Note: the PDK is modified. The flow below ran on ASAP7 with modified .lib files, in which the cells' delays, pin capacitances and power were randomly rescaled. The results are therefore not those of the original ASAP7. The other PDK files (.lef, .gds, wire RC) are unchanged.

[config.mk]
export PLATFORM = asap7
export DESIGN_NAME = frame_source_writer
export DESIGN_NICKNAME = d
export VERILOG_FILES = /design/src/rtl/frame_source_writer.sv
export SDC_FILE = /design/constraint.sdc
export NUM_CORES = 1
export LEC_CHECK = 0
export ABC_AREA = 1
export BC_NLDM_LIB_FILES = /design/modified/asap7sc7p5t_AO_RVT_FF_nldm_211120.lib /design/modified/asap7sc7p5t_INVBUF_RVT_FF_nldm_220122.lib /design/modified/asap7sc7p5t_OA_RVT_FF_nldm_211120.lib /design/modified/asap7sc7p5t_SIMPLE_RVT_FF_nldm_211120.lib /design/modified/asap7sc7p5t_SEQ_RVT_FF_nldm_220123.lib
export BUFFER_PORTS_ARGS = -buffer_cell BUFx2_ASAP7_75t_R
export CAP_MARGIN = 15
export CORE_UTILIZATION = 47
export CORNER = BC
export DETAILED_ROUTE_END_ITERATION = 8
export PLACE_DENSITY = 0.75
export SLEW_MARGIN = 20
export SYNTH_ARGS = -nofsm -noshare
export SYNTH_HDL_FRONTEND = slang
export SYNTH_SLANG_ARGS = --single-unit
[constraint.sdc]
# times in ps, capacitances in fF
create_clock -name clk -period 190 [get_ports clk]
set_clock_uncertainty 5 [all_clocks]
set_input_delay 9.5 -clock clk [delete_from_list [all_inputs] [get_ports clk]]
set_output_delay 9.5 -clock clk [all_outputs]
set_load 1 [all_outputs]
[src/rtl/frame_source_writer.sv]
// Draw-source bus consumer: walks sources 0..NUM_SOURCES-1 and writes their opaque, in-range
// pixels into the frame buffer. Optional start timeout via `FRAME_WRITER_TIMEOUT_EN.
module frame_source_writer #(
    parameter int NUM_SOURCES       = 4,
    parameter int SOURCE_SEL_ADDRW  = 2,
    parameter int COLOR_DEPTH       = 8,
    parameter int DRAW_WIDTH        = 160,
    parameter int DRAW_WIDTH_ADDRW  = 8,
    parameter int DRAW_HEIGHT       = 120,
    parameter int DRAW_HEIGHT_ADDRW = 7,
    parameter int MEM_ADDRW         = 15,
    parameter int START_TIMEOUT     = 16
) (
    input  logic                         clk,
    input  logic                         resetN,
    input  logic                         frame_start,
    output logic                         busy,
    output logic                         frame_done,
    output logic [SOURCE_SEL_ADDRW-1:0]  write_source_sel,
    output logic                         write_awaited,
    input  logic                         write_active,
    input  logic [COLOR_DEPTH-1:0]       write_color_data,
    input  logic                         write_transparent,
    input  logic [DRAW_WIDTH_ADDRW-1:0]  write_x_addr,
    input  logic [DRAW_HEIGHT_ADDRW-1:0] write_y_addr,
    output logic                         mem_we,
    output logic [MEM_ADDRW-1:0]         mem_addr,
    output logic [COLOR_DEPTH-1:0]       mem_wdata,
    output logic                         source_timeout
);

    typedef enum logic [2:0] {IDLE, SELECT, WAIT_START, STREAM, NEXT, DONE} state_t;

    localparam logic [SOURCE_SEL_ADDRW-1:0] LAST_SEL = SOURCE_SEL_ADDRW'(NUM_SOURCES - 1);
    // One extra bit keeps the limit representable even when it equals 2**ADDRW
    localparam logic [DRAW_WIDTH_ADDRW:0]  X_LIM = (DRAW_WIDTH_ADDRW+1)'(DRAW_WIDTH);
    localparam logic [DRAW_HEIGHT_ADDRW:0] Y_LIM = (DRAW_HEIGHT_ADDRW+1)'(DRAW_HEIGHT);

    state_t               state;
    logic                 in_range;
    logic                 px_we;
    logic [MEM_ADDRW-1:0] px_addr;

    assign in_range = ({1'b0, write_x_addr} < X_LIM) && ({1'b0, write_y_addr} < Y_LIM);
    assign px_we    = write_active && !write_transparent && in_range;
    assign px_addr  = MEM_ADDRW'(write_y_addr) * MEM_ADDRW'(DRAW_WIDTH) + MEM_ADDRW'(write_x_addr);

`ifdef FRAME_WRITER_TIMEOUT_EN
    localparam int TW = $clog2(START_TIMEOUT + 1);
    localparam logic [TW-1:0] TMO_LAST = TW'(START_TIMEOUT - 1);
    logic [TW-1:0] tmo_cnt;
`else
    assign source_timeout = 1'b0;
`endif

    always_ff @(posedge clk) begin
        if (!resetN) begin
            state            <= IDLE;
            busy             <= 1'b0;
            frame_done       <= 1'b0;
            write_awaited    <= 1'b0;
            write_source_sel <= '0;
            mem_we           <= 1'b0;
            mem_addr         <= '0;
            mem_wdata        <= '0;
`ifdef FRAME_WRITER_TIMEOUT_EN
            tmo_cnt          <= '0;
            source_timeout   <= 1'b0;
`endif
        end else begin
            mem_we        <= 1'b0;
            frame_done    <= 1'b0;
            write_awaited <= 1'b0;
            unique case (state)
                IDLE: if (frame_start) begin
                    state            <= SELECT;
                    write_source_sel <= '0;
                    busy             <= 1'b1;
                    write_awaited    <= 1'b1;
                end
                SELECT: begin
                    state <= WAIT_START;
`ifdef FRAME_WRITER_TIMEOUT_EN
                    tmo_cnt <= '0;
`endif
                end
                WAIT_START: begin
                    if (write_active) state <= STREAM;
`ifdef FRAME_WRITER_TIMEOUT_EN
                    else if (tmo_cnt == TMO_LAST) begin
                        state          <= NEXT;
                        source_timeout <= 1'b1;
                    end else tmo_cnt <= tmo_cnt + 1'b1;
`endif
                end
                STREAM: if (!write_active) state <= NEXT;
                NEXT: begin
                    if (write_source_sel == LAST_SEL) begin
                        state      <= DONE;
                        frame_done <= 1'b1;
                    end else begin
                        write_source_sel <= write_source_sel + 1'b1;
                        state            <= SELECT;
                        write_awaited    <= 1'b1;
                    end
                end
                DONE: begin
                    state            <= IDLE;
                    busy             <= 1'b0;
                    write_source_sel <= '0;
                end
                default: state <= IDLE;
            endcase
            // Pixels are taken on the first active cycle too, so no pixel is lost on start
            if ((state == WAIT_START || state == STREAM) && px_we) begin
                mem_we    <= 1'b1;
                mem_addr  <= px_addr;
                mem_wdata <= write_color_data;
            end
        end
    end

endmodule

[asap7_excerpts/config.mk]
# From asap7/config.mk (excerpt)
# The design's config.mk overrides what is set with ?=.
export DONT_USE_CELLS          = *x1p*_ASAP7* *xp*_ASAP7*
export DONT_USE_CELLS          += SDF* ICG*
export IO_PLACER_H             ?= M4
export IO_PLACER_V             ?= M5
export PLACE_DENSITY ?= 0.60
export MIN_ROUTING_LAYER       ?= M2
export MIN_CLK_ROUTING_LAYER   ?= M4
export MAX_ROUTING_LAYER       ?= M7
[asap7_excerpts/tech.lef]
# From asap7/lef/asap7_tech_1x_201209.lef (excerpt)
LAYER M2
  TYPE ROUTING ;
  DIRECTION HORIZONTAL ;
  WIDTH 0.018 ;
  PITCH 0.045 0.036 ;
END M2
LAYER M3
  TYPE ROUTING ;
  DIRECTION VERTICAL ;
  PITCH 0.036 ;
  WIDTH 0.018 ;
END M3
LAYER M4
  TYPE ROUTING ;
  DIRECTION HORIZONTAL ;
  PITCH 0.048 ;
  WIDTH 0.024 ;
END M4
LAYER M5
  TYPE ROUTING ;
  DIRECTION VERTICAL ;
  PITCH 0.048 ;
  WIDTH 0.024 ;
END M5
LAYER M6
  TYPE ROUTING ;
  DIRECTION HORIZONTAL ;
  PITCH 0.064 ;
  WIDTH 0.032 ;
END M6
LAYER M7
  TYPE ROUTING ;
  DIRECTION VERTICAL ;
  PITCH 0.064 ;
  WIDTH 0.032 ;
  TYPE ROUTING ;
  DIRECTION VERTICAL ;
END M7
# From asap7/lef/asap7sc7p5t_28_R_1x_220121a.lef (excerpt)
SITE asap7sc7p5t
  CLASS CORE ;
  SIZE 0.054 BY 0.270 ;
END asap7sc7p5t
[asap7_excerpts/setRC.tcl]
# From asap7/setRC.tcl (excerpt)
# kohm/um and fF/um, for estimates until the routed wires are extracted.
set_layer_rc -layer M2 -resistance 4.62311E-02 -capacitance 1.84542E-01
set_layer_rc -layer M3 -resistance 3.63251E-02 -capacitance 1.53955E-01
set_layer_rc -layer M4 -resistance 2.03083E-02 -capacitance 1.89434E-01
set_layer_rc -layer M5 -resistance 1.93005E-02 -capacitance 1.71593E-01
set_layer_rc -layer M6 -resistance 1.18619E-02 -capacitance 1.76146E-01
set_layer_rc -layer M7 -resistance 1.25311E-02 -capacitance 1.47030E-01
set_wire_rc -signal -resistance 3.23151E-02 -capacitance 1.73323E-01
set_wire_rc -clock -resistance 5.13971E-02 -capacitance 1.44549E-01
[asap7_excerpts/modified/cells.lib]
/* modified .lib (not the original values) */
/* An excerpt, not the whole library; the values are the modified ones that the flow read. Cells:
   for some kinds of gate, the type with the most instances after synthesis (run 1). It also covers
   part of the worst setup path after synthesis (run 1). Some of that path's arcs have their delay
   table, with only the index points near the path's slews and loads. Of an arc's conditions, only
   those that set its delay on the path are kept. The other tables are samples, cut to their first
   index points. Units and nominal conditions, the same in each file, are given once. Other cells,
   attributes and tables are omitted. */
/* /design/modified/asap7sc7p5t_AO_RVT_FF_nldm_211120.lib (modified) */
library (asap7sc7p5t_AO_RVT_FF_nldm_211120) {
  delay_model : table_lookup;
  capacitive_load_unit (1,ff);
  leakage_power_unit : "1pW";
  time_unit : "1ps";
  voltage_unit : "1V";
  input_threshold_pct_fall : 50;
  input_threshold_pct_rise : 50;
  nom_voltage : 0.77;
  output_threshold_pct_fall : 50;
  output_threshold_pct_rise : 50;
  slew_lower_threshold_pct_fall : 10;
  slew_lower_threshold_pct_rise : 10;
  slew_upper_threshold_pct_fall : 90;
  slew_upper_threshold_pct_rise : 90;
  lu_table_template (delay_template_7x7_x1) {
    variable_1 : input_net_transition;
    variable_2 : total_output_net_capacitance;
  }
  power_lut_template (power_template_7x7_x1) {
    variable_1 : input_transition_time;
    variable_2 : total_output_net_capacitance;
  }
  cell (AOI21x1_ASAP7_75t_R) {
    area : 0.11664;
    leakage_power () {
      value : 125.229;
    }
    pin (Y) {
      direction : output;
      function : "(!A1 * !B) + (!A2 * !B)";
      timing () {
        related_pin : "B";
        timing_sense : negative_unate;
        timing_type : combinational;
        when : "(A1 * !A2)";
        cell_rise (delay_template_7x7_x1) {
          index_1 ("40, 80");
          index_2 ("0.72, 1.44");
          values ( \
            "16.5574, 20.1376", \
            "21.5028, 26.021" \
          );
        }
      }
      internal_power () {
        related_pin : "B";
        when : "(!A1 * !A2)";
        rise_power (power_template_7x7_x1) {
          index_1 ("5, 10");
          index_2 ("0.36, 0.72");
          values ( \
            "0.230608, 0.234003", \
            "0.226727, 0.228611" \
          );
        }
      }
    }
    pin (A1) {
      direction : input;
      capacitance : 1.36377;
    }
    pin (A2) {
      direction : input;
      capacitance : 1.19875;
    }
    pin (B) {
      direction : input;
      capacitance : 1.36578;
    }
  }
}
/* /design/modified/asap7sc7p5t_INVBUF_RVT_FF_nldm_220122.lib (modified) */
library (asap7sc7p5t_INVBUF_RVT_FF_nldm_211120) {
  lu_table_template (delay_template_7x7_x1) {
    variable_1 : input_net_transition;
    variable_2 : total_output_net_capacitance;
  }
  cell (BUFx6f_ASAP7_75t_R) {
    area : 0.1458;
    leakage_power () {
      value : 386.176;
    }
    pin (Y) {
      direction : output;
      function : "A";
      timing () {
        related_pin : "A";
        timing_sense : positive_unate;
        timing_type : combinational;
        cell_rise (delay_template_7x7_x1) {
          index_1 ("5, 10, 20");
          index_2 ("2.88, 5.76, 11.52");
          values ( \
            "13.7509, 15.8403, 19.4534", \
            "15.6889, 17.7677, 21.3495", \
            "18.8072, 20.9101, 24.5074" \
          );
        }
      }
    }
    pin (A) {
      direction : input;
      capacitance : 1.47981;
    }
  }
  cell (INVx1_ASAP7_75t_R) {
    area : 0.04374;
    leakage_power () {
      value : 44.6842;
    }
    pin (Y) {
      direction : output;
      function : "!A";
      timing () {
        related_pin : "A";
        timing_sense : negative_unate;
        timing_type : combinational;
        cell_fall (delay_template_7x7_x1) {
          index_1 ("10, 20");
          index_2 ("1.44, 2.88, 5.76");
          values ( \
            "8.80975, 12.6204, 19.9518", \
            "11.2778, 15.9384, 23.5866" \
          );
        }
      }
    }
    pin (A) {
      direction : input;
      capacitance : 0.69739;
    }
  }
}
/* /design/modified/asap7sc7p5t_OA_RVT_FF_nldm_211120.lib (modified) */
library (asap7sc7p5t_OA_RVT_FF_nldm_211120) {
  lu_table_template (delay_template_7x7_x1) {
    variable_1 : input_net_transition;
    variable_2 : total_output_net_capacitance;
  }
  cell (OAI21x1_ASAP7_75t_R) {
    area : 0.11664;
    leakage_power () {
      value : 177.655;
    }
    pin (Y) {
      direction : output;
      function : "(!A1 * !A2) + (!B)";
      timing () {
        related_pin : "B";
        timing_sense : negative_unate;
        timing_type : combinational;
        when : "(!A1 * A2)";
        cell_fall (delay_template_7x7_x1) {
          index_1 ("10, 20, 40");
          index_2 ("0.72, 1.44, 2.88, 5.76");
          values ( \
            "7.16138, 8.61787, 11.3139, 16.7108", \
            "8.89634, 10.7998, 14.0147, 19.4922", \
            "11.1368, 13.6218, 17.8085, 24.6737" \
          );
        }
      }
    }
    pin (A1) {
      direction : input;
      capacitance : 1.22682;
    }
    pin (A2) {
      direction : input;
      capacitance : 1.06813;
    }
    pin (B) {
      direction : input;
      capacitance : 1.3651;
    }
  }
}
/* /design/modified/asap7sc7p5t_SIMPLE_RVT_FF_nldm_211120.lib (modified) */
library (asap7sc7p5t_SIMPLE_RVT_FF_nldm_250407) {
  lu_table_template (delay_template_7x7) {
    variable_1 : input_net_transition;
    variable_2 : total_output_net_capacitance;
  }
  power_lut_template (power_template_7x7) {
    variable_1 : input_transition_time;
    variable_2 : total_output_net_capacitance;
  }
  cell (AND2x2_ASAP7_75t_R) {
    area : 0.08748;
    cell_leakage_power : 143.482;
    leakage_power () {
      value : 143.482;
    }
    pin (Y) {
      direction : output;
      function : "(A * B)";
      timing () {
        related_pin : "A";
        timing_sense : positive_unate;
        timing_type : combinational;
        cell_rise (delay_template_7x7) {
          index_1 ("5, 10, 20");
          index_2 ("1.44, 2.88");
          values ( \
            "13.6336, 15.9681", \
            "14.5436, 16.8759", \
            "16.1677, 18.5123" \
          );
        }
      }
    }
    pin (A) {
      direction : input;
      capacitance : 0.469387;
    }
    pin (B) {
      direction : input;
      capacitance : 0.478919;
    }
  }
  cell (FAx1_ASAP7_75t_R) {
    area : 0.20412;
    cell_leakage_power : 274.863;
    leakage_power () {
      value : 274.863;
    }
    pin (CON) {
      direction : output;
      function : "(!A * !B) + (!A * !CI) + (!B * !CI)";
    }
    pin (SN) {
      direction : output;
      function : "(A * B * !CI) + (A * !B * CI) + (!A * B * CI) + (!A * !B * !CI)";
      timing () {
        related_pin : "CI";
        timing_sense : positive_unate;
        timing_type : combinational;
        when : "(!A * B)";
        cell_fall (delay_template_7x7) {
          index_1 ("5, 10, 20");
          index_2 ("1.44, 2.88");
          values ( \
            "46.0002, 69.4226", \
            "47.8703, 71.3735", \
            "51.7464, 75.3459" \
          );
        }
      }
    }
    pin (A) {
      direction : input;
      capacitance : 2.12501;
    }
    pin (B) {
      direction : input;
      capacitance : 2.33166;
    }
    pin (CI) {
      direction : input;
      capacitance : 1.71734;
    }
  }
  cell (NAND2x1_ASAP7_75t_R) {
    area : 0.08748;
    cell_leakage_power : 135.092;
    leakage_power () {
      value : 135.092;
    }
    pin (Y) {
      direction : output;
      function : "(!A) + (!B)";
      timing () {
        related_pin : "A";
        timing_sense : negative_unate;
        timing_type : combinational;
        cell_rise (delay_template_7x7) {
          index_1 ("5, 10, 20");
          index_2 ("1.44, 2.88");
          values ( \
            "8.87905, 12.4209", \
            "10.3815, 13.9474", \
            "13.3687, 17.0752" \
          );
        }
      }
    }
    pin (A) {
      direction : input;
      capacitance : 0.927923;
    }
    pin (B) {
      direction : input;
      capacitance : 0.929273;
    }
  }
  cell (NOR2x1_ASAP7_75t_R) {
    area : 0.08748;
    cell_leakage_power : 107.343;
    leakage_power () {
      value : 107.343;
    }
    pin (Y) {
      direction : output;
      function : "(!A * !B)";
      internal_power () {
        related_pin : "B";
        rise_power (power_template_7x7) {
          index_1 ("5, 10");
          index_2 ("0.72, 1.44, 2.88");
          values ( \
            "0.378805, 0.387559, 0.3946", \
            "0.369072, 0.376332, 0.385899" \
          );
        }
      }
    }
    pin (A) {
      direction : input;
      capacitance : 1.00228;
    }
    pin (B) {
      direction : input;
      capacitance : 1.01585;
    }
  }
  cell (NOR3x1_ASAP7_75t_R) {
    area : 0.16038;
    pin (Y) {
      direction : output;
      function : "(!A * !B * !C)";
      timing () {
        related_pin : "A";
        timing_sense : negative_unate;
        timing_type : combinational;
        cell_fall (delay_template_7x7) {
          index_1 ("5, 10");
          index_2 ("0.72, 1.44, 2.88");
          values ( \
            "4.78468, 6.15016, 8.71344", \
            "5.81782, 7.18555, 9.77378" \
          );
        }
      }
    }
    pin (A) {
      direction : input;
      capacitance : 1.32041;
    }
    pin (B) {
      direction : input;
      capacitance : 1.28477;
    }
    pin (C) {
      direction : input;
      capacitance : 1.24862;
    }
  }
  cell (OR4x1_ASAP7_75t_R) {
    area : 0.10206;
    cell_leakage_power : 100.386;
    leakage_power () {
      value : 100.386;
    }
    pin (Y) {
      direction : output;
      function : "(A) + (B) + (C) + (D)";
      timing () {
        related_pin : "A";
        timing_sense : positive_unate;
        timing_type : combinational;
        cell_rise (delay_template_7x7) {
          index_1 ("5, 10, 20");
          index_2 ("0.72, 1.44, 2.88");
          values ( \
            "12.4857, 15.0636, 19.8984", \
            "14.2697, 16.8507, 21.6996", \
            "16.7288, 19.3614, 24.2515" \
          );
        }
      }
    }
    pin (A) {
      direction : input;
      capacitance : 0.65693;
    }
    pin (B) {
      direction : input;
      capacitance : 0.613645;
    }
    pin (C) {
      direction : input;
      capacitance : 0.612334;
    }
    pin (D) {
      direction : input;
      capacitance : 0.630443;
    }
  }
  cell (TIELOx1_ASAP7_75t_R) {
    area : 0.04374;
    cell_leakage_power : 2.84868;
    leakage_power () {
      value : 2.84868;
    }
    pin (L) {
      direction : output;
      function : "0";
    }
  }
  cell (XOR2x2_ASAP7_75t_R) {
    area : 0.16038;
    cell_leakage_power : 201.882;
    leakage_power () {
      value : 201.882;
    }
    pin (Y) {
      direction : output;
      function : "(A * !B) + (!A * B)";
      timing () {
        related_pin : "A";
        timing_sense : non_unate;
        timing_type : combinational;
        cell_rise (delay_template_7x7) {
          index_1 ("5, 10, 20");
          index_2 ("1.44, 2.88, 5.76");
          values ( \
            "22.0626, 24.5318, 28.7351", \
            "23.4641, 25.9372, 30.1397", \
            "25.9014, 28.3766, 32.5817" \
          );
        }
      }
    }
    pin (A) {
      direction : input;
      capacitance : 0.886285;
    }
    pin (B) {
      direction : input;
      capacitance : 0.962749;
    }
  }
}
/* /design/modified/asap7sc7p5t_SEQ_RVT_FF_nldm_220123.lib (modified) */
library (asap7sc7p5t_SEQ_RVT_FF_nldm_220123) {
  lu_table_template (delay_template_7x7) {
    variable_1 : input_net_transition;
    variable_2 : total_output_net_capacitance;
  }
  power_lut_template (passive_power_template_7x1) {
    variable_1 : input_transition_time;
  }
  cell (DFFHQNx1_ASAP7_75t_R) {
    area : 0.2916;
    leakage_power () {
      value : 337.564;
    }
    pin (QN) {
      direction : output;
      function : "IQN";
      timing () {
        related_pin : "CLK";
        timing_sense : non_unate;
        timing_type : rising_edge;
        cell_rise (delay_template_7x7) {
          index_1 ("5, 10");
          index_2 ("0.72, 1.44");
          values ( \
            "24.9786, 27.4438", \
            "26.1426, 28.5783" \
          );
        }
      }
    }
    pin (CLK) {
      direction : input;
      capacitance : 0.391508;
      internal_power () {
        when : "(!D * !QN)";
        fall_power (passive_power_template_7x1) {
          index_1 ("5, 10, 20");
          values ( \
            "0.627747, 0.62268, 0.61817" \
          );
        }
      }
    }
    pin (D) {
      direction : input;
      capacitance : 0.466012;
    }
    ff (IQN,IQNN) {
      clocked_on : "CLK";
      next_state : "!D";
    }
  }
}
Results with the modified .lib:
Word-level counts from Yosys, hierarchy flattened:

Index checks and enable logic that the tools add are counted.

* register bits: 32
* bits in latches: 0
* RAM bits: 0
* bits in read-only memories: 0
* input bits: 28
* logic and storage cells: 51
* memories kept: 0

* add/sub/neg operators: 2
* multipliers: 1
* div/mod/pow operators: 0
* magnitude comparators: 2
* eq/ne operators: 10
* shift-type cells: 0
* muxes and demuxes: 15
* bitwise gates (word level): 0
* reduce and logical (&&, ||, !) cells: 13

Operator list (number)
* $add 15x8->15: 1
* $pmux 3 s5: 1
* $mux 3: 4
* $mul 7x3->10 const B: 1
* $lt 8x8->1 const B: 1
* $ne 2x2->1 const B: 4
* $lt 7x7->1 const B: 1
* $eq 3x2->1 const B: 2
* $eq 3x3->1 const B: 2
* $pmux 2 s3: 1
* $reduce_and 3->1: 2
* $mux 1: 5
* $logic_and 1x1->1: 4
* $mux 2: 2
* $pmux 1 s2: 2
* $reduce_and 2->1: 2
* $eq 3x1->1 const B: 1
* $logic_not 3->1: 1
* $reduce_bool 3->1: 1
* $add 2x1->2 const B: 1
* $eq 2x2->1 const B: 1
* $reduce_bool 2->1: 1
* $logic_not 1->1: 1
* $logic_or 1x1->1: 1

Longest topological paths before layout:

Gate-level depths: netlist (run 1).

* depth after elaboration: 5
* gate-level depth with buffers: 13

Least setup slack after synthesis (run 1):

Ideal clock, no wire load.

* path type: input -> register
* start point: input write_y_addr[0]
* end point: register mem_addr[13]
* library setup time: 11.1 ps
* data arrival time: 188.5 ps
* required time: 173.9 ps
* setup slack: -14.6 ps
* stages on the path: 12
* buffers on the path: 0
* path through: NAND2x1 INVx1 FAx1 AOI21x1 OAI21x1 NOR3x1 OAI21x1 INVx1 NAND2x1 NOR2x1 NOR3x1 NOR2x1

* longest elaborated chain between the ends: 4
* elaborated cells on any way between the ends: 6
* classes of those cells: add/sub (1); mul (1); order compare (1); reduce/logical (3)

Ends and longest elaborated chain
* start: declaration: line 25 `input logic [DRAW_HEIGHT_ADDRW-1:0] write_y_addr,`
* branches (longest 4 deep; another with $add 15x8->15)
* end signal: assignment: line 117 `mem_addr <= px_addr;`
* end: declaration: line 27 `output logic [MEM_ADDRW-1:0] mem_addr,`

Several ways; the timed one is not identified.
A chain may end at the register's enable or synchronous reset.

Worst setup path in the final report (run 1):

* start point: register state[1]
* end point: register mem_addr[12]

* longest elaborated chain between the ends: 3
* elaborated cells on any way between the ends: 4
* classes of those cells: eq/ne (2); reduce/logical (2)

Ends and longest elaborated chain
* start: declaration: line 39 `state_t state;`
* start signal: assignment: line 58 `state <= IDLE;`
* start signal: assignment: line 76 `state <= SELECT;`
* start signal: assignment: line 82 `state <= WAIT_START;`
* $eq 3x2->1: line 115 `if ((state == WAIT_START || state == STREAM) && px_we) begin`
* $logic_or 1x1->1 (*): line 115
* $logic_and 1x1->1 (*): line 115

Mark *: on every way between the ends. The rest lies on a longest branch, timed or not.

Use of the excerpt's cells after synthesis (run 1):

Instances and area
* INVx1: number 51, area of all instances 2.231 sq um
* NOR2x1: number 38, area of all instances 3.324 sq um
* DFFHQNx1: number 32, area of all instances 9.331 sq um
* AOI21x1: number 21, area of all instances 2.449 sq um
* OAI21x1: number 21, area of all instances 2.449 sq um
* NAND2x1: number 13, area of all instances 1.137 sq um
* XOR2x2: number 9, area of all instances 1.443 sq um
* NOR3x1: number 8, area of all instances 1.283 sq um
* AND2x2: number 6, area of all instances 0.525 sq um
* BUFx6f: number 4, area of all instances 0.583 sq um
* FAx1: number 3, area of all instances 0.612 sq um
* OR4x1: number 1, area of all instances 0.102 sq um
* TIELOx1: number 1, area of all instances 0.044 sq um
* types not in the excerpt (16): number 41, area of all instances 4.855 sq um
* total: number 249, area of all instances 30.370 sq um

Worst setup path after synthesis (run 1), arc by arc:

Ideal clock, no wire load.

* path type: input -> register
* arrival at the input port: 9.5 ps

Arc by arc
* NAND2x1: timing arc A->Y, edges fall->rise, input slew 0.0 ps, fanout 2, load capacitance 1.71 fF, arc delay 8.0 ps, output arrival 17.5 ps
* INVx1: timing arc A->Y, edges rise->fall, input slew 13.3 ps, fanout 1, load capacitance 1.72 fF, arc delay 10.4 ps, output arrival 28.0 ps
* FAx1: timing arc CI->SN, edges fall->fall, input slew 12.9 ps, fanout 2, load capacitance 2.25 fF, arc delay 62.2 ps, output arrival 90.2 ps
* AOI21x1: timing arc B->Y, edges fall->rise, input slew 50.0 ps, fanout 1, load capacitance 1.36 fF, arc delay 21.2 ps, output arrival 111.4 ps
* OAI21x1: timing arc B->Y, edges rise->fall, input slew 25.7 ps, fanout 3, load capacitance 2.89 fF, arc delay 15.1 ps, output arrival 126.5 ps
* NOR3x1: timing arc B->Y, edges fall->rise, input slew 19.4 ps, fanout 2, load capacitance 2.33 fF, arc delay 11.4 ps, output arrival 137.9 ps
* OAI21x1: timing arc B->Y, edges rise->fall, input slew 15.1 ps, fanout 2, load capacitance 2.01 fF, arc delay 10.9 ps, output arrival 148.8 ps
* INVx1: timing arc A->Y, edges fall->rise, input slew 14.0 ps, fanout 2, load capacitance 1.90 fF, arc delay 12.4 ps, output arrival 161.2 ps
* NAND2x1: timing arc A->Y, edges rise->fall, input slew 16.4 ps, fanout 2, load capacitance 2.03 fF, arc delay 9.5 ps, output arrival 170.7 ps
* NOR2x1: timing arc B->Y, edges fall->rise, input slew 11.9 ps, fanout 1, load capacitance 1.32 fF, arc delay 6.9 ps, output arrival 177.5 ps
* NOR3x1: timing arc A->Y, edges rise->fall, input slew 9.0 ps, fanout 1, load capacitance 1.01 fF, arc delay 6.2 ps, output arrival 183.7 ps
* NOR2x1: timing arc B->Y, edges fall->rise, input slew 10.5 ps, fanout 1, load capacitance 0.47 fF, arc delay 4.8 ps, output arrival 188.5 ps

* data arrival time: 188.5 ps
* required time: 173.9 ps
* setup slack: -14.6 ps

Results with the modified .lib:
==> impl_metrics.env, run 1 <==
export IMPL_drc_errors=0
export IMPL_cts_resized=0
export IMPL_worstPathRequired_ps=224
export IMPL_synthCells=249
export IMPL_peakVddDrop_mv=3.11
export IMPL_synth_adder_area_share_pct=2.02
export IMPL_drv_slew=0
export IMPL_cts_tree="done"
export IMPL_grt_pass1_vias=2095
export IMPL_critPathArrivalTime_ps=216
export IMPL_crit_chain="INVx5, NAND2x2, OR4x1, NOR2x2, INVx8, AO21x1, NOR2x1"
export IMPL_ys_types=29
export IMPL_synth_top_cell_by_area="DFFHQNx1"
export IMPL_die_h_um=10.0
export IMPL_p_sw_w=0.000209
export IMPL_cp_start_kind="register"
export IMPL_ctsHtreeMaxLevel=2
export IMPL_setup_viol=0
export IMPL_crit_path_end_kind="register"
export IMPL_synthXorXnorAreaFrac_pct=7.44
export IMPL_fp_dieArea_um2=101
export IMPL_grt_pass1_wl_um=853
export IMPL_final_core_util_pct=61.7
export IMPL_max_cap_violations=0
export IMPL_postRouteWirelength_um=497
export IMPL_synth_async_reset_ratio_pct=0
export IMPL_swShare_pct=34.8
export IMPL_pin_count=58
export IMPL_place_gp_congestion=0.521
export IMPL_cts_root_buf="BUFx2"
export IMPL_place_area_um2=35.9
export IMPL_synth_comb_area_leader="simple AND/OR/NAND/NOR gates"
export IMPL_fill_cells=324
export IMPL_synth_compound_area_share_pct=22.6
export IMPL_vias_per_cell=5.36
export IMPL_cts_setup_buffers=0
export IMPL_cts_buffers=5
export IMPL_fmax_ghz=5.50
export IMPL_dp_hpwl_um=402
export IMPL_io_buffers=56
export IMPL_cts_path_max_buffers=2
export IMPL_vias=2151
export IMPL_area_growth_syn_to_layout_pct=27.2
export IMPL_p_comb_share_pct=38.4
export IMPL_p_leak_nw=41.9
export IMPL_pwr_share_seq_pct=42.7
export IMPL_num_rows=29
export IMPL_crit_path_max_incr_delay_ps=39
export IMPL_tightest_slew_ps=83.0
export IMPL_total_power_w=0.000600
export IMPL_p_per_area_nw_per_um2=15500
export IMPL_period_minus_slack_ps=182
export IMPL_synth_fp_nets=280
export IMPL_layout_drive_gt1_share_pct=41.7
export IMPL_slew_headroom_pct=74.0
export IMPL_clkTransAtPathRegs_ps=21
export IMPL_syn_area_um2=30.4
export IMPL_grt_usage_pct=6.46
export IMPL_rsz0062_at_grt="false"
export IMPL_clockPowerShare_pct=18.9
export IMPL_ys_ff_latch=32
export IMPL_synth_simple_gate_area_share_pct=24.2
export IMPL_ys_warn_count=1
export IMPL_timing_hold_ws_ps=0.910
export IMPL_min_path_type="input port to register"
export IMPL_finalInstanceArea_um2=38.6
export IMPL_critPathSlowestCell="DFFHQNx1"
export IMPL_avgSynthCellArea_um2=0.122
export IMPL_synthFlopType="DFFHQNx1"
export IMPL_start_util_pct=48.5
export IMPL_wire_per_inst_um=1.24
export IMPL_synth_top_area_share_pct=30.7
export IMPL_internal_power_w=0.000391
export IMPL_finalNetCount=374
export IMPL_drtPass1Iterations=2
export IMPL_grt_max_degree=34
export IMPL_coreArea_um2=62.6
export IMPL_cts_sink_count=32
export IMPL_clkLatencyLatePin_ps=44
export IMPL_diodes=0
export IMPL_crit_type="register to register"
export IMPL_synth_area_top_cells="DFFHQNx1 (31%), NOR2x1 (11%), AOI21x1 (8.1%), OAI21x1 (8.1%), INVx1 (7.3%)"
export IMPL_hold_viol_final=0
export IMPL_crit_fanout=33
export IMPL_postRouteAntennaNets=0
export IMPL_grt_overflow=0
export IMPL_first_iter_violations=38
export IMPL_fin_crit_sh_pct=95.7
export IMPL_seq_area_frac_synth_pct=30.7
export IMPL_status="completed"
export IMPL_die_x_um=10.0
==> worst paths after layout <==
path / from / to / slack [ps] / depth (start not counted)
worst min register to register: mem_addr[0]$_SDFFE_PN0P_ / mem_addr[0]$_SDFFE_PN0P_ / 24 / 1
worst max register to register: state[1]$_SDFFE_PN0P_ / mem_addr[12]$_SDFFE_PN0P_ / 8 / 7
worst max-delay path: state[1]$_SDFFE_PN0P_ / mem_addr[12]$_SDFFE_PN0P_ / 8 / 7
worst min-delay path: write_y_addr[6] / mem_addr[14]$_SDFFE_PN0P_ / 0.9 / 6
==> synth_stat cells, types with 4 or more instances <==
library cell	count
INVx1	51
NOR2x1	38
DFFHQNx1	32
AOI21x1	21
OAI21x1	21
NAND2x1	13
XOR2x2	9
NOR3x1	8
OA21x2	8
AND2x2	6
AO21x1	6
AND3x1	5
BUFx6f	4
XNOR2x2	4
==> cell usage in the layout (no fill, tap or decap), types with 3 or more instances in the layout <==
cell type  Yosys  routed
AND2x2         6       6
AND3x1         5       5
AO21x1         6       6
AOI21x1       21      21
BUFx2          3      92
BUFx3          1       9
DFFHQNx1      32      32
FAx1           3       3
INVx1         51      49
NAND2x1       13      12
NOR2x1        38      38
NOR3x1         8       8
OA211x2        3       3
OA21x2         8       8
OAI21x1       21      21
XNOR2x2        4       4
XOR2x2         9       9
==> kinds of logic (layout without fill, tap and decap cells) <==
kind of cell / count (synthesis) / in the layout
other cells: 1 / 1
fa+ha+maj: 3 / 3
simple gates: 75 / 75
compound gates: 61 / 61
xor+xnor: 14 / 14
flops: 32 / 32
buf+inv: 63 / 157
==> area by class of cell <==
type | count | area [um^2] | share of cell area, %
sequential | 32 | 9.33 | 24.2
tie | 1 | 0.0437 | 0.113
timing repair buffer | 97 | 7.35 | 19.0
inverter | 53 | 2.51 | 6.49
multi-input combinational | 153 | 17.2 | 44.4
clock buffer | 7 | 0.554 | 1.43
tap | 58 | 1.69 | 4.38
==> power by group through the flow <==
stage / combinational, W / clock (W) / sequential (W)
4_1_cts: 0.000231 / 0.000116 / 0.000256
3_3_place_gp: 0.000217 / 0 / 0.000265
6_report: 0.000230 / 0.000113 / 0.000256
2_1_floorplan: 0.000178 / 0 / 0.000264
3_5_place_dp: 0.000219 / 0 / 0.000266
5_1_grt: 0.000242 / 0.000122 / 0.000257
==> stage by stage <==
| step | std cells | worst slack [ps] | TNS, ps |
|---|---|---|---|
| 6_report | 401 | 8.17 | 0 |
| 5_1_grt | 401 | 1.82 | 0 |
| 4_1_cts | 400 | 5.20 | 0 |
| 3_5_place_dp | 364 | -39.7 | -213 |
| 3_3_place_gp | 364 | -35.7 | -184 |
| 2_1_floorplan | 249 | -6.09 | -15.1 |
==> layer usage <==
| metal | wire (um) | track usage, % | vias up |
|---|---|---|---|
| M1 | - | - | 943 |
| M2 | 195 | 13.5 | 1084 |
| M3 | 234 | 13.0 | 97 |
| M4 | 45 | 2.24 | 27 |
| M5 | 22 | 2.77 | 0 |
| M6 | 0 | 0 | 0 |
| M7 | 0 | 0 | - |
==> flip-flops by register name, summed over array words and instances (netlist names) <==
name and cells:
frame_done 1, state 3, busy 1, write_source_sel 2, write_awaited 1, mem_wdata 8
mem_addr 15, mem_we 1
==> critical path: cells and delay by family, from the launching register on <==
family                 cells  cell delay (ps)
AO/OA/AOI/OAI              1               28
flip-flops                 1               39
AND/OR/NAND/NOR            4               67
buffers and inverters      2               34
==> what timing repair did <==
item	CTS	global route
setup endpoints to repair	0	0
hold buffers	29	1
endpoints found under the hold margin	18	1
Power figures use the tool's default switching activity.
==> run 2, diff against run 1 <==
- ABC_AREA: 1 -> default
- CORE_UTILIZATION: 47 -> 48
- PLACE_DENSITY: 0.75 -> 0.78
Results with the modified .lib:
==> impl_metrics.env, run 2 <==
export IMPL_status="completed"
export IMPL_fmax_ghz=5.74
export IMPL_syn_area_um2=27.1
export IMPL_pwr_share_seq_pct=44.9
export IMPL_drc_errors=0
export IMPL_largestRegisters="mem_addr: 15 flops, mem_wdata: 8 flops, state: 3 flops"
export IMPL_first_iter_violations=40
export IMPL_diodes=0
export IMPL_synth_top_cell_by_area="DFFHQNx1"
export IMPL_vias=2200
export IMPL_final_common_cell="BUFx2"
export IMPL_io_buffers=56
export IMPL_synthFlopType="DFFHQNx1"
export IMPL_swShare_pct=28.3
export IMPL_vias_per_cell=5.73
export IMPL_postRouteWirelength_um=518
export IMPL_peakVddDrop_mv=2.79
export IMPL_timing_hold_ws_ps=6.08
export IMPL_synthCells=222
export IMPL_layout_drive_gt1_share_pct=53.9
export IMPL_clockPowerShare_pct=23.4
export IMPL_rsz0062_at_grt="false"
export IMPL_tightest_slew_ps=57.7
export IMPL_p_sw_w=0.000147
export IMPL_internal_power_w=0.000372
export IMPL_seq_area_frac_synth_pct=34.4
export IMPL_dp_hpwl_um=376
export IMPL_start_util_pct=49.9
export IMPL_worstPathRequired_ps=224
export IMPL_cp_start_kind="register"
export IMPL_die_h_um=9.51
export IMPL_grt_overflow=0
export IMPL_finalNetCount=360
export IMPL_setup_viol=0
export IMPL_cts_tree="done"
export IMPL_clkLatencyLatePin_ps=44
export IMPL_cts_hold_buf=29
export IMPL_grt_pass1_wl_um=858
export IMPL_place_ws_ps=-32.6
export IMPL_wire_per_inst_um=1.35
export IMPL_grt_pass1_vias=2097
export IMPL_pin_count=58
export IMPL_crit_type="register to register"
export IMPL_rr_startpoint="state[2]$_SDFFE_PN0P_"
export IMPL_instances_no_fill=384
export IMPL_p_comb_share_pct=31.7
export IMPL_ctsHtreeMaxLevel=2
export IMPL_num_rows=27
export IMPL_fin_tns_setup_ps=0
export IMPL_grt_usage_pct=7.32
export IMPL_slew_headroom_pct=82.0
export IMPL_yosysMostFrequentCell="INVx1"
export IMPL_place_gp_congestion=0.528
export IMPL_dp_cells=347
export IMPL_worst_slack_ps=15.9
export IMPL_synth_async_reset_ratio_pct=0
export IMPL_synth_area_top_cells="DFFHQNx1 (34%), OA211x2 (11%), NAND2x1 (8.1%), INVx1 (6.9%), AO21x1 (3.2%)"
export IMPL_clkTransAtPathRegs_ps=21
export IMPL_fin_crit_sh_pct=91.6
export IMPL_fill_cells=293
export IMPL_hold_viol_final=0
export IMPL_final_cell_mix="BUFx2 (92), INVx1 (43), DFFHQNx1 (32)"
export IMPL_regMostFlops="mem_addr"
export IMPL_crit_path_end_kind="register"
export IMPL_postRouteAntennaNets=0
export IMPL_cts_path_max_buffers=2
export IMPL_grt_max_degree=32
export IMPL_cts_buffers=5
export IMPL_min_path_type="input port to register"
export IMPL_area_growth_syn_to_layout_pct=36.0
export IMPL_drtPass1Iterations=3
export IMPL_ys_types=35
export IMPL_cts_sink_count=32
export IMPL_avgSynthCellArea_um2=0.122
export IMPL_crit_fanout=18
export IMPL_cts_root_buf="BUFx2"
export IMPL_p_per_area_nw_per_um2=14100
export IMPL_cp_startpoint="state[2]$_SDFFE_PN0P_"
export IMPL_fp_dieArea_um2=90.5
export IMPL_synth_common_cells="INVx1 (43), DFFHQNx1 (32), OA211x2 (26), NAND2x1 (25), AO21x1 (10)"
export IMPL_cts_resized=0
export IMPL_coreArea_um2=54.3
export IMPL_synth_fp_nets=253
export IMPL_cts_setup_buffers=0
export IMPL_period_minus_slack_ps=174
export IMPL_critPathArrivalTime_ps=208
export IMPL_p_leak_nw=42.2
export IMPL_die_x_um=9.51
export IMPL_ys_warn_count=1
export IMPL_ys_ff_latch=32
export IMPL_max_cap_violations=0
export IMPL_largest_reg_flops=15
export IMPL_synth_top_area_share_pct=34.4
export IMPL_hold_start="write_transparent"
export IMPL_drv_slew=0
-- run 2: per-layer routing --
metal,vias up,wire [um],global-route usage [%]
M7,-,0,0
M6,0,0,0
M5,0,23,3.17
M4,29,46,2.34
M3,111,249,15.1
M2,1136,198,15.1
M1,924,-,-
-- run 2: power by group through the flow --
stage	logic, W	registers, W	clock network [W]
detailed placement	0.000153	0.000242	0
global placement	0.000152	0.000242	0
floorplan	0.000109	0.000243	0
global route	0.000173	0.000234	0.000131
CTS	0.000165	0.000233	0.000123
finish	0.000165	0.000233	0.000122
-- run 2: cells by family after synthesis --
family | Yosys count | synth area share [%]
AOI/OAI and AO/OA | 48 | 20.1
xor gates and xnor gates | 12 | 7.37
adders and majority gates | 5 | 3.23
buffers and inverters | 57 | 11.9
DFF | 32 | 34.4
other | 1 | 0.161
and+or+nand+nor | 67 | 22.8
-- run 2: area by class of cell --
cell class | instances | area, um^2 | share of cell area (%)
Sequential cell | 32 | 9.33 | 25.3
Multi-Input combinational cell | 132 | 14.6 | 39.5
Tap cell | 54 | 1.57 | 4.28
Tie cell | 1 | 0.0437 | 0.119
Timing Repair Buffer | 113 | 8.76 | 23.8
Inverter | 44 | 1.94 | 5.27
Clock buffer | 8 | 0.627 | 1.70
-- run 2: worst paths after layout --
check / end / slack (ps) / cells past startpoint
worst max register to register: mem_addr[3]$_SDFFE_PN0P_ / 16 / 6
worst min-delay path: mem_we$_SDFF_PN0_ / 6 / 4
worst min register to register: write_source_sel[1]$_SDFFE_PN0P_ / 32 / 2
worst max-delay path: mem_addr[3]$_SDFFE_PN0P_ / 16 / 6
-- run 2: through the flow --
step / total power [W] / area [um^2] / utilization, %
floorplan: 0.000351 / 27.3 / -
finish: 0.000520 / 36.8 / 67.8
global route: 0.000537 / 36.8 / 67.8
CTS: 0.000521 / 36.8 / 67.8
global placement: 0.000393 / 34.1 / 62.7
detailed placement: 0.000395 / 34.1 / 62.7
-- run 2: worst max-delay path, stage by stage, from the launching register on --
cell,delay (ps)
DFFHQNx1,33
INVx2,8
OR4x1,32
OR2x2,32
BUFx6f,27
NAND2x1,10
OA211x2,18
==> run 3, diff against run 2 <==
- ABC_AREA: default -> 1
- CORE_UTILIZATION: 48 -> 49
Results with the modified .lib:
==> impl_metrics.env, run 3 (synthesis gave the netlist of run 1 again) <==
export IMPL_clkLatencyLatePin_ps=45
export IMPL_finalNetCount=375
export IMPL_fp_dieArea_um2=97.5
export IMPL_wl_m4_um=45
export IMPL_cts_path_max_buffers=2
export IMPL_vias=2137
export IMPL_final_core_util_pct=65.2
export IMPL_hold_viol_final=0
export IMPL_regMostFlops="mem_addr"
export IMPL_rsz0062_at_grt="false"
export IMPL_slew_headroom_pct=74.0
export IMPL_worstPathRequired_ps=224
export IMPL_place_gp_congestion=0.538
export IMPL_postRouteAntennaNets=0
export IMPL_largest_reg_flops=15
export IMPL_clkTransAtPathRegs_ps=21
export IMPL_drv_slew=0
export IMPL_cts_root_buf="BUFx2"
export IMPL_crit_path_max_incr_delay_ps=39
export IMPL_cts_buffers=5
export IMPL_crit_type="register to register"
export IMPL_pin_count=58
export IMPL_die_x_um=9.87
export IMPL_cts_sink_count=32
export IMPL_ctsHtreeMaxLevel=2
export IMPL_area_growth_syn_to_layout_pct=27.1
export IMPL_tightest_slew_ps=83.2
export IMPL_wire_per_inst_um=1.22
export IMPL_dp_cells=363
export IMPL_final_common_cell="BUFx2"
export IMPL_final_cell_mix="BUFx2 (92), INVx1 (49), NOR2x1 (38)"
export IMPL_layout_drive_gt1_share_pct=41.9
export IMPL_crit_chain="INVx5, NAND2x2, OR4x1, NOR2x2, INVx8, AO21x1, NOR2x1"
export IMPL_wl_m2_um=192
export IMPL_grt_overflow=0
export IMPL_vias_per_cell=5.34
export IMPL_grt_pass1_wl_um=864
export IMPL_cts_setup_buffers=0
export IMPL_largestRegisters="mem_addr: 15 flops, mem_wdata: 8 flops, state: 3 flops"
export IMPL_fin_crit_sh_pct=97.1
export IMPL_start_util_pct=51.3
export IMPL_min_path_type="input port to register"
export IMPL_holdPathStages=6
export IMPL_dp_hpwl_um=384
export IMPL_io_buffers=56
export IMPL_grt_max_degree=34
export IMPL_grt_usage_pct=6.65
export IMPL_crit_path_end_kind="register"
export IMPL_status="completed"
export IMPL_critPathSlowestCell="DFFHQNx1"
export IMPL_critPathArrivalTime_ps=218
export IMPL_crit_fanout=33
export IMPL_p_leak_nw=41.9
export IMPL_coreArea_um2=59.2
export IMPL_p_per_area_nw_per_um2=15600
export IMPL_max_cap_violations=0
export IMPL_postRouteWirelength_um=488
export IMPL_cts_tree="done"
export IMPL_diodes=0
export IMPL_cp_start_kind="register"
export IMPL_die_h_um=9.87
export IMPL_reg2reg_depth=7
export IMPL_first_iter_violations=39
export IMPL_period_minus_slack_ps=184
export IMPL_fmax_ghz=5.42
export IMPL_num_rows=28
export IMPL_setup_viol=0
export IMPL_grt_pass1_vias=2064
export IMPL_peakVddDrop_mv=2.60
export IMPL_drc_errors=0
export IMPL_drtPass1Iterations=2
export IMPL_dr_wl_m3_um=227
export IMPL_instances_no_fill=400
export IMPL_fin_tns_setup_ps=0
[run 3: report_power, final]
part	switching, W	internal [W]
Clock	0.0000699	0.0000450
Sequential	0.0000132	0.000243
Combinational	0.000127	0.000105
Total	0.000210	0.000393
[run 3: area by class of cell]
class	count	area, um^2
Inverter	53	2.51
Multi-Input combinational cell	153	17.2
Fill cell	318	20.6
Clock buffer	7	0.554
Sequential cell	32	9.33
Tie cell	1	0.0437
Tap cell	56	1.63
Timing Repair Buffer	98	7.38
[run 3: through the flow]
step / cell area [um^2] / setup WS [ps] / power (W) / hold WS [ps]
final: 38.6 / 5.51 / 0.000603 / 0.518
after global routing: 38.6 / 0.260 / 0.000624 / 0.0175
after CTS: 38.6 / 5.77 / 0.000605 / 0.231
after detailed placement: 35.9 / -38.4 / 0.000485 / 24.3
after global placement: 35.9 / -34.7 / 0.000483 / 23.9
after floorplan: 30.5 / -6.09 / 0.000443 / 9.64
[run 3: path summary, 6_finish.rpt]
| kind | slack [ps] | end | startpoint |
|---|---|---|---|
| worst max-delay path | 6 | mem_addr[12]$_SDFFE_PN0P_ | state[1]$_SDFFE_PN0P_ |
| worst min-delay path | 0.5 | mem_addr[14]$_SDFFE_PN0P_ | write_y_addr[6] |
| worst max register to register | 6 | mem_addr[12]$_SDFFE_PN0P_ | state[1]$_SDFFE_PN0P_ |
| worst min register to register | 24 | mem_wdata[2]$_SDFFE_PN0P_ | mem_wdata[2]$_SDFFE_PN0P_ |
[run 3: critical path, delay by kind of cell (launching register included)]
family / cells / cell delay, ps
buf+inv: 2 / 32
flops: 1 / 39
simple gates: 4 / 68
compound gates: 1 / 28
[run 3: metal layers]
layer / share of wire (%) / global-route usage [%]
M6: 0 / 0
M3: 47 / 13.0
M5: 4.5 / 2.89
M4: 9.2 / 2.07
M2: 39 / 14.5
M7: 0 / 0
[run 3: timing repair]
item | CTS | global route
resized for setup | 0 | 0
hold buffers | 30 | 0
hold endpoints to repair | 17 | 0
